<file path="config.mk">
export PLATFORM = asap7
export DESIGN_NAME = cnn_stage_sequencer_flat
export DESIGN_NICKNAME = d
export VERILOG_FILES = /design/src/rtl/cnn_stage_sequencer_if.sv /design/src/rtl/cnn_stage_sequencer.sv /design/src/flat_wrapper.sv
export SDC_FILE = /design/constraint.sdc
export NUM_CORES = 1
export LEC_CHECK = 0
export BUFFER_PORTS_ARGS = -buffer_cell BUFx2_ASAP7_75t_R
export CORE_ASPECT_RATIO = 0.9
export CORE_UTILIZATION = 58
export CORNER = BC
export CTS_CLUSTER_DIAMETER = 8
export DETAILED_ROUTE_END_ITERATION = 8
export PLACE_DENSITY = 0.8
export SETUP_SLACK_MARGIN = 10.0
export SYNTH_ARGS = -nofsm -noshare
export SYNTH_HDL_FRONTEND = slang
export SYNTH_SLANG_ARGS = --single-unit
</file>
<file path="constraint.sdc">
# times in ps, capacitances in fF
create_clock -name clk_in -period 240 [get_ports clk_in]
set_input_delay 0 -clock clk_in [delete_from_list [all_inputs] [get_ports clk_in]]
set_output_delay 0 -clock clk_in [all_outputs]
set_load 1 [all_outputs]
</file>
<file path="src/rtl/cnn_stage_sequencer_if.sv">
// Handshake bundle between the frame sequencer and the CNN pipeline stages.
// The slave side is the sequencer; the master side drives frame requests and
// stage completion pulses and observes starts, busy bits and status.
interface cnn_stage_sequencer_if #(
    parameter int N_STAGES = 4,
    parameter int CNT_W    = 16
);
    logic                frame_req;
    logic [N_STAGES-1:0] stage_done;
    logic                clear_err;
    logic [N_STAGES-1:0] stage_start;
    logic [N_STAGES-1:0] stage_busy;
    logic                frame_ack;
    logic                frame_done;
    logic [CNT_W-1:0]    frame_count;
    logic                timeout_err;
    logic                spurious_err;

    modport master (
        output frame_req, stage_done, clear_err,
        input  stage_start, stage_busy, frame_ack, frame_done,
               frame_count, timeout_err, spurious_err
    );

    modport slave (
        input  frame_req, stage_done, clear_err,
        output stage_start, stage_busy, frame_ack, frame_done,
               frame_count, timeout_err, spurious_err
    );
endinterface

</file>
<file path="src/rtl/cnn_stage_sequencer.sv">
// Frame-level controller for the layered CNN pipeline. Each stage owns at most
// one frame; a finished frame waits in its stage (pend) until the next stage is
// free. All decisions look only at registered state, so a stage freed on one
// edge is restarted on the following edge at the earliest. A progress watchdog
// drops everything into ERROR when a stage hangs.
module cnn_stage_sequencer #(
    parameter int N_STAGES = 4,
    parameter int TIMEOUT  = 65535,
    parameter int CNT_W    = 16
) (
    input  logic                    clk_in,
    input  logic                    rst_n,
    cnn_stage_sequencer_if.slave    bus
);

    localparam int WD_W = $clog2(TIMEOUT + 1);

    typedef enum logic [1:0] {
        IDLE,
        RUN,
        ERROR
    } state_t;

    state_t              state;
    logic [N_STAGES-1:0] busy;
    logic [N_STAGES-2:0] pend;
    logic [WD_W-1:0]     wdog;
    logic [N_STAGES-1:0] start_q;
    logic                ack_q;
    logic                frame_done_q;
    logic [CNT_W-1:0]    count_q;
    logic                timeout_q;
    logic                spurious_q;

    logic [N_STAGES-1:0] done_acc;
    logic [N_STAGES-1:0] done_bad;
    logic [N_STAGES-2:0] handoff;
    logic [N_STAGES-1:0] start_nx;
    logic [N_STAGES-1:0] clr_busy;
    logic [N_STAGES-1:0] busy_nx;
    logic [N_STAGES-2:0] pend_nx;
    logic                launch;
    logic                progress;
    logic                wd_fire;

    // Per-stage launch/handoff/completion decisions, all stages in parallel.
    always_comb begin
        done_acc = bus.stage_done & busy;
        done_bad = bus.stage_done & ~busy;
        launch   = bus.frame_req & ~busy[0];
        handoff  = '0;
        for (int i = 0; i < N_STAGES - 1; i++) begin
            handoff[i] = (pend[i] | done_acc[i]) & ~busy[i+1];
        end
        start_nx = {handoff, launch};
        clr_busy = {done_acc[N_STAGES-1], handoff};
        busy_nx  = (busy | start_nx) & ~clr_busy;
        pend_nx  = (pend | done_acc[N_STAGES-2:0]) & ~handoff;
        progress = (|start_nx) | (|done_acc);
        wd_fire  = !progress && (|busy) && (wdog == WD_W'(TIMEOUT - 1));
    end

    // Sequencer FSM: stage ownership, registered outputs, sticky flags, watchdog.
    always_ff @(posedge clk_in or negedge rst_n) begin
        if (!rst_n) begin
            state        <= IDLE;
            busy         <= '0;
            pend         <= '0;
            wdog         <= '0;
            start_q      <= '0;
            ack_q        <= 1'b0;
            frame_done_q <= 1'b0;
            count_q      <= '0;
            timeout_q    <= 1'b0;
            spurious_q   <= 1'b0;
        end else begin
            case (state)
                ERROR: begin
                    busy         <= '0;
                    pend         <= '0;
                    wdog         <= '0;
                    start_q      <= '0;
                    ack_q        <= 1'b0;
                    frame_done_q <= 1'b0;
                    if (bus.clear_err) begin
                        state      <= IDLE;
                        timeout_q  <= 1'b0;
                        spurious_q <= 1'b0;
                    end
                end
                default: begin
                    spurious_q <= (spurious_q & ~bus.clear_err) | (|done_bad);
                    if (wd_fire) begin
                        state        <= ERROR;
                        timeout_q    <= 1'b1;
                        busy         <= '0;
                        pend         <= '0;
                        wdog         <= '0;
                        start_q      <= '0;
                        ack_q        <= 1'b0;
                        frame_done_q <= 1'b0;
                    end else begin
                        state        <= ((|busy_nx) || bus.frame_req) ? RUN : IDLE;
                        timeout_q    <= timeout_q & ~bus.clear_err;
                        busy         <= busy_nx;
                        pend         <= pend_nx;
                        start_q      <= start_nx;
                        ack_q        <= launch;
                        frame_done_q <= done_acc[N_STAGES-1];
                        if (done_acc[N_STAGES-1]) begin
                            count_q <= count_q + CNT_W'(1);
                        end
                        if (bus.clear_err || progress || !(|busy)) begin
                            wdog <= '0;
                        end else begin
                            wdog <= wdog + WD_W'(1);
                        end
                    end
                end
            endcase
        end
    end

    assign bus.stage_start  = start_q;
    assign bus.stage_busy   = busy;
    assign bus.frame_ack    = ack_q;
    assign bus.frame_done   = frame_done_q;
    assign bus.frame_count  = count_q;
    assign bus.timeout_err  = timeout_q;
    assign bus.spurious_err = spurious_q;

endmodule

</file>
<file path="src/flat_wrapper.sv">
// flat-port wrapper written by rule: the top's interface ports become plain ports
module cnn_stage_sequencer_flat 
#(
    parameter int N_STAGES = 4,
    parameter int TIMEOUT  = 65535,
    parameter int CNT_W    = 16
)
  (clk_in, rst_n, bus_frame_req, bus_stage_done, bus_clear_err, bus_stage_start, bus_stage_busy, bus_frame_ack, bus_frame_done, bus_frame_count, bus_timeout_err, bus_spurious_err);
  cnn_stage_sequencer_if #(.N_STAGES(N_STAGES), .CNT_W(CNT_W)) bus_i ();
  input  logic clk_in;
  input  logic rst_n;
  input wire logic [$bits(bus_i.frame_req)-1:0] bus_frame_req;
  input wire logic [$bits(bus_i.stage_done)-1:0] bus_stage_done;
  input wire logic [$bits(bus_i.clear_err)-1:0] bus_clear_err;
  output wire logic [$bits(bus_i.stage_start)-1:0] bus_stage_start;
  output wire logic [$bits(bus_i.stage_busy)-1:0] bus_stage_busy;
  output wire logic [$bits(bus_i.frame_ack)-1:0] bus_frame_ack;
  output wire logic [$bits(bus_i.frame_done)-1:0] bus_frame_done;
  output wire logic [$bits(bus_i.frame_count)-1:0] bus_frame_count;
  output wire logic [$bits(bus_i.timeout_err)-1:0] bus_timeout_err;
  output wire logic [$bits(bus_i.spurious_err)-1:0] bus_spurious_err;
  assign bus_i.frame_req = bus_frame_req;
  assign bus_i.stage_done = bus_stage_done;
  assign bus_i.clear_err = bus_clear_err;
  assign bus_stage_start = bus_i.stage_start;
  assign bus_stage_busy = bus_i.stage_busy;
  assign bus_frame_ack = bus_i.frame_ack;
  assign bus_frame_done = bus_i.frame_done;
  assign bus_frame_count = bus_i.frame_count;
  assign bus_timeout_err = bus_i.timeout_err;
  assign bus_spurious_err = bus_i.spurious_err;
  cnn_stage_sequencer #(.N_STAGES(N_STAGES), .TIMEOUT(TIMEOUT), .CNT_W(CNT_W)) u_core (.clk_in(clk_in), .rst_n(rst_n), .bus(bus_i));
endmodule
</file>
* Word-level counts from Yosys, hierarchy flattened
Cells that the tools add are included.
Widths: inputs -> output; s select.
** Cells by class
- Add/subtract/negate cells :: 2
- Equality and inequality tests :: 3
- Multiplexer cells :: 21
- Bitwise gates (word level) :: 27
- Reductions and logical operators :: 13
** Operator list (count)
- $mux 16 :: 3
- $add 16x1->16 const B :: 2
- $reduce_or 4->1 :: 5
- $eq 16x16->1 const B :: 1
- $mux 4 :: 4
- $and 4x4->4 :: 3
- $mux 1 :: 9
- $not 4->4 :: 2
- $not 1->1 :: 7
- $and 1x1->1 :: 6
- $mux 2 :: 3
- $mux 3 :: 2
- $or 1x1->1 :: 5
- $or 4x4->4 :: 1
- $and 3x3->3 :: 1
- $logic_or 1x1->1 :: 3
- $not 3->3 :: 1
- $or 3x3->3 :: 1
- $reduce_and 3->1 :: 1
- $eq 2x2->1 const B :: 1
- $logic_and 1x1->1 :: 2
- $logic_not 1->1 :: 2
- $ne 2x2->1 const B :: 1
** Storage, ports and cells
- Bits in registers :: 49
- Output and inout bits :: 28

* Longest topological paths before layout
Gate-level depths: netlist of the first run.
- Depth after elaboration :: 10
- Depth in mapped cells :: 8

* Worst setup path after synthesis of the first run
OpenSTA, ideal clock, no wires.
- Kind :: reg2reg
- Start point :: register u_core.wdog[0]
- End point :: register u_core.wdog[15]
- Setup time :: 14.8 ps
- Arrival time :: 192.3 ps
- Data required time :: 225.2 ps
- Slack :: 32.9 ps
- Cell stages (with the launch flop) :: 6
- Path through :: DFFASRHQNx1 OR5x1 OR3x2 OR3x1 OAI21x1 AND3x2
** On the way
- Cells in the longest elaborated chain, start to end :: 4
- Elaborated cells on any way between the ends :: 6
- Those cells by class :: add/sub (1); eq/ne (1); mux (3); reduce/logical (1)
** Ends and longest elaborated chain
- from (decl) :: RTL line cnn_stage_sequencer.sv:27 : logic [WD_W-1:0] wdog;
- from (signal assigned) :: RTL line cnn_stage_sequencer.sv:116 : wdog <= wdog + WD_W'(1);
- $add 16x1->16 or $eq 16x16->1 (tied branches) :: RTL line cnn_stage_sequencer.sv:116, cnn_stage_sequencer.sv:60
- $mux 16 or $logic_and 1x1->1 (tied branches) :: RTL line cnn_stage_sequencer.sv:113, cnn_stage_sequencer.sv:60
- $mux 16 (*) :: RTL line cnn_stage_sequencer.sv:93 : if (wd_fire) begin
- $mux 16 (*) :: RTL line cnn_stage_sequencer.sv:77 : case (state)
Mark *: on every way between the ends. The rest lies on a longest branch, timed or not.
A chain may end at the register's enable or synchronous reset.

* Worst setup path in the final report of the first run
- Start point :: register u_core.wdog[2]
- End point :: register u_core.wdog[15]
Same word-level chain as after synthesis.

==> results of run 1 <==
-- timing repair --
action / in CTS / in global routing
endpoints found under the hold margin: 61 / 0
setup buffers: 0 / 0
hold buffers: 19 / 0
-- worst min-delay path by stage --
stage | from | depth (start not counted) | slack, ps | endpoint
2_1_floorplan | rst_n | 0 | -17 | u_core.bus.frame_count[0]
3_3_place_gp | bus_clear_err | 2 | 11 | u_core.state[1]
3_5_place_dp | bus_clear_err | 2 | 11 | u_core.state[1]
4_1_cts | rst_n | 4 | 3 | u_core.state[1]
5_1_grt | bus_stage_done[3] | 5 | 2 | u_core.bus.stage_busy[3]
6_report | rst_n | 4 | 2 | u_core.state[1]
-- critical path: stages (launching register included) --
cell	delay [ps]
DFFASRHQNx1	56
OR5x1	48
OR3x2	36
OR3x1	32
OAI21x1	11
AND3x2	21
-- cells by family (layout without fill, tap and decap cells) --
| family | count (synthesis) | after routing | synth area share, % |
|---|---|---|---|
| AO/OA/AOI/OAI | 27 | 27 | 9.389 |
| XOR/XNOR | 14 | 14 | 6.481 |
| buffers and inverters | 42 | 103 | 7.063 |
| flip-flops | 48 | 48 | 51.85 |
| other | 1 | 48 | 0.1246 |
| AND/OR/NAND/NOR | 92 | 92 | 25.09 |
-- sequential cells by signal (all words and copies together), names as in the netlist --
register,cells
u_core.bus.stage_start,4
u_core.bus.frame_count,16
u_core.bus.stage_busy,4
u_core.bus.timeout_err,1
u_core.bus.spurious_err,1
u_core.bus.frame_done,1
u_core.pend,3
u_core.state,2
u_core.wdog,16
-- routing by layer --
metal | up-vias | global-route usage (%) | share of wire, %
M1 | 914 | - | -
M2 | 1287 | 18.63 | 34
M3 | 162 | 15.88 | 51
M4 | 25 | 2.986 | 12
M5 | 0 | 1.701 | 2.1
M6 | 0 | 0 | 0
M7 | - | 0 | 0
-- synth_stat cells --
cell	instances	area, um^2
AND3x1	12	1.050
OA211x2	5	0.5832
AOI22x1	1	0.1458
DFFASRHQNx1	48	18.20
XOR2x2	1	0.1604
OR5x1	5	0.5832
AO22x1	2	0.2624
OR2x2	8	0.6998
BUFx2	1	0.07290
OA31x2	1	0.2187
BUFx3	1	0.08748
AND4x1	4	0.4082
INVx1	32	1.400
BUFx6f	3	0.4374
NAND3x1	1	0.1604
BUFx4f	2	0.2333
AO21x1	4	0.3499
AND3x2	8	0.8165
OR4x1	8	0.8165
XNOR2x2	11	1.764
OA21x2	3	0.3062
OR3x1	13	1.137
AND2x2	8	0.6998
INVx3	2	0.1458
OAI21x1	8	0.9331
AND2x4	1	0.1458
NOR3x1	2	0.3208
NAND2x1	19	1.662
INVx5	1	0.1021
AO222x2	2	0.3499
OR3x2	1	0.1021
NOR2x1	1	0.08748
TIEHIx1	1	0.04374
AND4x2	1	0.1166
XNOR2x1	2	0.3499
AO221x1	1	0.1458
-- through the flow --
step                      hold WS (ps)  power (mW)  worst slack, ps  utilization [%]
after floorplan                 -16.90      0.6633            32.94                -
after global routing             1.782      0.9444            15.61            72.53
after CTS                        2.927      0.9126            22.88            72.53
final                            1.610      0.9115            21.34            72.53
after detailed placement         11.33      0.7444            25.68            68.92
after global placement           11.21      0.7409            26.78            68.92
-- power groups by stage --
stage	clock, mW	combinational [mW]	sequential, mW
2_1_floorplan	0	0.302	0.362
3_3_place_gp	0	0.369	0.372
3_5_place_dp	0	0.371	0.374
4_1_cts	0.163	0.384	0.365
5_1_grt	0.170	0.404	0.371
6_report	0.161	0.385	0.366
-- cell usage in the layout (no fill, tap or decap), types with 2 or more instances in the layout --
cell | netlist | routed
BUFx2 | 1 | 59
DFFASRHQNx1 | 48 | 48
TIEHIx1 | 1 | 48
INVx1 | 32 | 32
NAND2x1 | 19 | 19
OR3x1 | 13 | 13
AND3x1 | 12 | 12
XNOR2x2 | 11 | 11
OAI21x1 | 8 | 8
AND2x2 | 8 | 8
OR4x1 | 8 | 8
OR2x2 | 8 | 8
AND3x2 | 8 | 8
BUFx3 | 1 | 6
OR5x1 | 5 | 5
OA211x2 | 5 | 5
AO21x1 | 4 | 4
AND4x1 | 4 | 4
INVx3 | 2 | 3
OA21x2 | 3 | 3
AO222x2 | 2 | 2
NOR3x1 | 2 | 2
XNOR2x1 | 2 | 2
AO22x1 | 2 | 2
-- layout make-up --
class                      instances  area share (%)
tap                               54           3.652
clock inverter                     2          0.3720
timing repair buffer              60           10.35
multi-input combinational        133           33.34
inverter                          35           3.821
sequential                        48           42.20
clock buffer                       6           1.387
tie                               48           4.870
==> key figures, run 1 <==
Flow run
  – Max-Cap Viols: 0

Synth
  – Post-synthesis register bit count: between 40 and 50
  – Post-Synthesis Cells: 224
  – Synthesized area per cell: 0.1567 um^2
  – Share of the yosys chip area belonging to registers: between 50% and 60%
  – Number of warnings issued by yosys: 1
  – Area of the mapped netlist: 35.09 um^2
  – Number of different library cells in the post-synthesis netlist: 36

Floorplanning
  – Die outline height: 9.379 um
  – Starting Density: 59.04%
  – Core box area: 59.44 um^2
  – Die span in x: 10.20 um
  – Total number of placement rows: 27
  – Number of top-level design ports: 36
  – Floorplan die area: about 96 um^2

Clocking
  – Clock root buffer: BUFx2
  – Number of buffers added by the clock tree synthesis step: 5
  – Register clock-pin slew on the reported worst setup and hold paths: 32 ps
  – Later-pin clock latency in the skew report: 41 ps
  – Clock tree from TritonCTS: done
  – CTS-repair resized insts: 0
  – Maximum root-to-sink buffer count: 2
  – Deepest level of the CTS H-tree: 2
  – Sink Count: 48

Detailed routing
  – M4 Wirelength: 72 um
  – Length of the first detailed-routing pass in iterations: 3
  – Detail-routed net length per standard cell: 1.503 um
  – Iteration-0 DRC count of the detailed router: 66
  – Detailed-route via count: ~2400
  – Count of antenna-violating nets left after detailed routing: 0
  – Post-detailed-route via-to-cell ratio: 6.187
  – DRC Markers: 0
  – M3 Routed Length: 294 um
  – Total Routed Length: 580 um
  – Routed length on M2: 200 um

Placed design
  – Placer Congestion: 0.5241
  – Final HPWL DP: ~440 um
  – Port-buffer cells: 35
  – Post-place instance area: 40.97 um^2
  – Number of placed instances with taps included: 359

Critical path
  – Worst flop-to-flop path startpoint: u_core.wdog[2]
  – Worst flop-to-flop path endpoint: u_core.wdog[15]
  – Capture point of the worst path: u_core.wdog[15]
  – Setup slack of the worst register-to-register path: 21 ps
  – Maximum fanout encountered on the critical timing path: 7
  – Startpoint types: flip-flop
  – Data arrival at the endpoint of the critical path: 247 ps
  – Worst setup EP type: flip-flop
  – Path depth of the worst reg2reg path: 5
  – Required time at the endpoint of the critical path: between 200 and 300 ps
  – Kind of critical path: reg -> reg
  – Crit path launch: u_core.wdog[2]

Status
  – Outcome: complete, no violations

Timing
  – Total count of hold-check failures in the final report: 0
  – Share of the clock period used by the worst path after layout: 91.11%
  – Post-route clock skew: 3.988 ps
  – Final setup TNS: 0 ps
  – Measured slew at the worst slew-check pin: 93.61 ps
  – Count of pins over their slew limit: 0
  – Setup repair after global routing missed its margin: false
  – Final setup violation count: 0
  – Tmin final: 218.7 ps
  – Worst slew margin: 70.75%
  – FMAX: 4573 MHz

Finish
  – Non-Filler Instances: 386
  – Multi-input logic area: between 10 and 15 um^2
  – Number of diodes added for antenna fixing: 0
  – Layout Cell Area excl Fill: between 40 and 50 um^2
  – Net count, final: 339
  – Footprint of the flip-flops and latches: 18.20 um^2
  – Fraction of layout cells with a size suffix above 1: a little over a third
  – Fill count: 304
  – Area growth from synthesis to layout: 22.85%

Pwr
  – Internal power: 0.5708 mW
  – Fraction of power spent switching nets: 37.38%
  – Reported net switching power: 0.3407 mW
  – Static leakage: between 20 and 25 nW
  – Clock Power Share: between 10% and 20%
  – Share of total power in combinational logic: 42.2%
  – Maximum vdd drop: 5955 uV
  – Sequential fraction of design power: 40.1%
  – Power per Cell Area: about 21000 nW/um^2

Hold path
  – Hold Path Class: in -> async

Global route
  – Total overflow reported by the global router: 0
  – Largest net degree at the start of global routing: 29
  – Via count of the first global-routing pass: 2231
  – Total global-route track usage: 7.994%
  – Global-route wire length before repair: approximately 980 um
Note: power is estimated with default switching activity, not from simulation.
==> inputs of run 2 (changes only) <==
--- a/config.mk
+++ b/config.mk
@@ -7,11 +7,12 @@
 export LEC_CHECK = 0
 export BUFFER_PORTS_ARGS = -buffer_cell BUFx2_ASAP7_75t_R
 export CORE_ASPECT_RATIO = 0.9
-export CORE_UTILIZATION = 58
+export CORE_UTILIZATION = 59
 export CORNER = BC
+export CTS_BUF_LIST = BUFx4_ASAP7_75t_R BUFx8_ASAP7_75t_R
 export CTS_CLUSTER_DIAMETER = 8
 export DETAILED_ROUTE_END_ITERATION = 8
-export PLACE_DENSITY = 0.8
+export PLACE_DENSITY = 0.82
 export SETUP_SLACK_MARGIN = 10.0
 export SYNTH_ARGS = -nofsm -noshare
 export SYNTH_HDL_FRONTEND = slang
==> key figures, run 2 (synthesis results as in run 1) <==
Placed design
  – Port-buffer cells: 35 (unchanged)
  – Final HPWL DP: 410.1 um (-5.7%)
  – Number of placed instances with taps included: 357 (-0.56%)
  – Placer Congestion: 0.5575 (+6.4%)
  – Post-place instance area: 40.91 um^2 (-0.14%)
  – Minimum setup slack after placement: 24.32 ps (-1.358 ps)

Critical path
  – Kind of critical path: reg -> reg
  – Startpoint types: flip-flop
  – Setup slack of the worst register-to-register path: 21 ps (about the same)
  – Worst flop-to-flop path endpoint: u_core.wdog[14]
  – Required time at the endpoint of the critical path: 281 ps (+13 ps)
  – Worst flop-to-flop path startpoint: u_core.wdog[10]
  – Data arrival at the endpoint of the critical path: 261 ps (+13 ps)
  – Maximum fanout encountered on the critical timing path: 16 (+9)
  – Path depth of the worst reg2reg path: 5 (unchanged)
  – Worst setup EP type: flip-flop

Floorplanning
  – Die outline height: 9.316 um (-0.67%)
  – Core box area: 56.86 um^2 (-4.3%)
  – Die span in x: 10.13 um (-0.69%)
  – Number of top-level design ports: 36 (unchanged)
  – Floorplan die area: 94.36 um^2 (-1.4%)
  – Total number of placement rows: 26 (-3.7%)
  – Starting Density: 61.72% (+2.7 points)

Clocking
  – Clock tree from TritonCTS: done
  – Register clock-pin slew on the reported worst setup and hold paths: 22 ps (-10 ps)
  – Number of buffers inserted by hold repair at cts: 19 (unchanged)
  – Sink Count: 48 (unchanged)
  – CTS-repair resized insts: 0 (unchanged)
  – Maximum root-to-sink buffer count: 2 (unchanged)
  – Deepest level of the CTS H-tree: 2 (unchanged)
  – Number of buffers added by the clock tree synthesis step: 5 (unchanged)
  – Postcts setup bufs: 0 (unchanged)
  – Clock root buffer: BUFx4
  – Later-pin clock latency in the skew report: 44 ps (+3 ps)

Timing
  – Worst slew margin: 69.75% (-1.0 points)
  – Share of the clock period used by the worst path after layout: 91.30% (+0.20 points)
  – Final setup TNS: 0 ps (unchanged)
  – FMAX: 4564 MHz (-0.21%)
  – Final setup violation count: 0 (unchanged)
  – Setup repair after global routing missed its margin: false
  – Worst setup margin: 20.88 ps (-0.4680 ps)
  – Post-route clock skew: 3.628 ps (-0.3603 ps)
  – Final worst hold slack: -1.242 ps (-2.853 ps)
  – Count of pins over their slew limit: 0 (unchanged)
  – Measured slew at the worst slew-check pin: 96.81 ps (+3.200 ps)
  – Total count of hold-check failures in the final report: 4 (+4)
  – Tmin final: 219.1 ps (+0.4680 ps)

Pwr
  – Static leakage: 20.45 nW (+0.16%)
  – Final total power: 0.9127 mW (+0.12%)
  – Power per Cell Area: 21180 nW/um^2 (+0.19%)
  – Maximum vdd drop: 4856 uV (-18%)

Detailed routing
  – Total Routed Length: 563 um (-2.9%)
  – DRC Markers: 0 (unchanged)
  – Length of the first detailed-routing pass in iterations: 2 (-1)
  – M4 Wirelength: 61 um (-15%)
  – Post-detailed-route via-to-cell ratio: 6.271 (+1.4%)
  – Detailed-route via count: 2408 (+0.84%)
  – M3 Routed Length: 279 um (-5.1%)
  – Routed length on M2: 204 um (+2.0%)
  – Count of antenna-violating nets left after detailed routing: 0 (unchanged)
  – Iteration-0 DRC count of the detailed router: 50 (-24%)
  – Detail-routed net length per standard cell: 1.466 um (-2.4%)

Global route
  – Total global-route track usage: 7.803% (-0.19 points)
  – Largest net degree at the start of global routing: 28 (-3.4%)
  – Via count of the first global-routing pass: 2189 (-1.9%)
  – Total overflow reported by the global router: 0 (unchanged)
  – Global-route wire length before repair: 946 um (-3.9%)

Finish
  – Layout Cell Area excl Fill: 43.08 um^2 (about the same)
  – Fill count: 312 (+2.6%)
  – Fraction of layout cells with a size suffix above 1: 36.45% (unchanged)
  – Most common cell after layout, fill and taps aside: BUFx2
  – Area growth from synthesis to layout: 22.77% (about the same)
  – Net count, final: 339 (unchanged)
  – Number of diodes added for antenna fixing: 0 (unchanged)
  – Leading cell types in the layout, fill and taps excluded: BUFx2 (54), DFFASRHQNx1 (48), TIEHIx1 (48), INVx1 (32), NAND2x1 (19)
  – Non-Filler Instances: 384 (-0.52%)
  – Final standard cell utilization of the core: 75.77% (+3.2 points)

Flow run
  – Max-Cap Viols: 0 (unchanged)

Status
  – Outcome: finished, violations left
  – Violations in the final reports: negative hold slack

Hold path
  – Hold Path Class: in -> async
-- run 2: changes by cell type in the layout (fill, tap and decap cells not counted), sizes merged --
cell / change
INV: +1
BUF: -1
-- run 2: report_power, final --
group / internal (mW) / switching (mW) / total, mW
sequential: 0.311 / 0.0537 / 0.365
combinational: 0.197 / 0.185 / 0.382
clock: 0.0592 / 0.106 / 0.165
total: 0.568 / 0.345 / 0.913
-- run 2: cell type report --
class                      instances  area, um^2  area share, %
tap                               52       1.516          3.519
clock buffer                       5      0.5103          1.184
sequential                        48       18.20          42.23
inverter                          35       1.648          3.824
multi-input combinational        133       14.38          33.37
clock inverter                     3      0.2770         0.6430
timing repair buffer              60       4.461          10.36
tie                               48       2.100          4.873
-- run 2: how the worst max path moves through the flow --
stage | start | endpoint | slack [ps]
after global routing | u_core.wdog[10] | u_core.wdog[14] | 15
after CTS | u_core.wdog[10] | u_core.wdog[14] | 22
after global placement | u_core.wdog[10] | u_core.wdog[14] | 27
final | u_core.wdog[10] | u_core.wdog[14] | 21
after floorplan | u_core.wdog[0] | u_core.wdog[15] | 33
after detailed placement | u_core.wdog[10] | u_core.wdog[14] | 24
-- run 2: per-layer routing --
layer,vias to the layer above,part of all wire [%],GRT usage [%]
M7,-,0,0
M4,28,11,2.722
M5,0,3.4,2.429
M3,148,50,15.64
M2,1319,36,17.52
M6,0,0,0
M1,913,-,-
-- run 2: worst max-delay path: stages (launching register included) --
cell and delay (ps):
DFFASRHQNx1 55, OR5x1 37, OR5x1 35, OA211x2 24
AND4x2 27, OA211x2 37
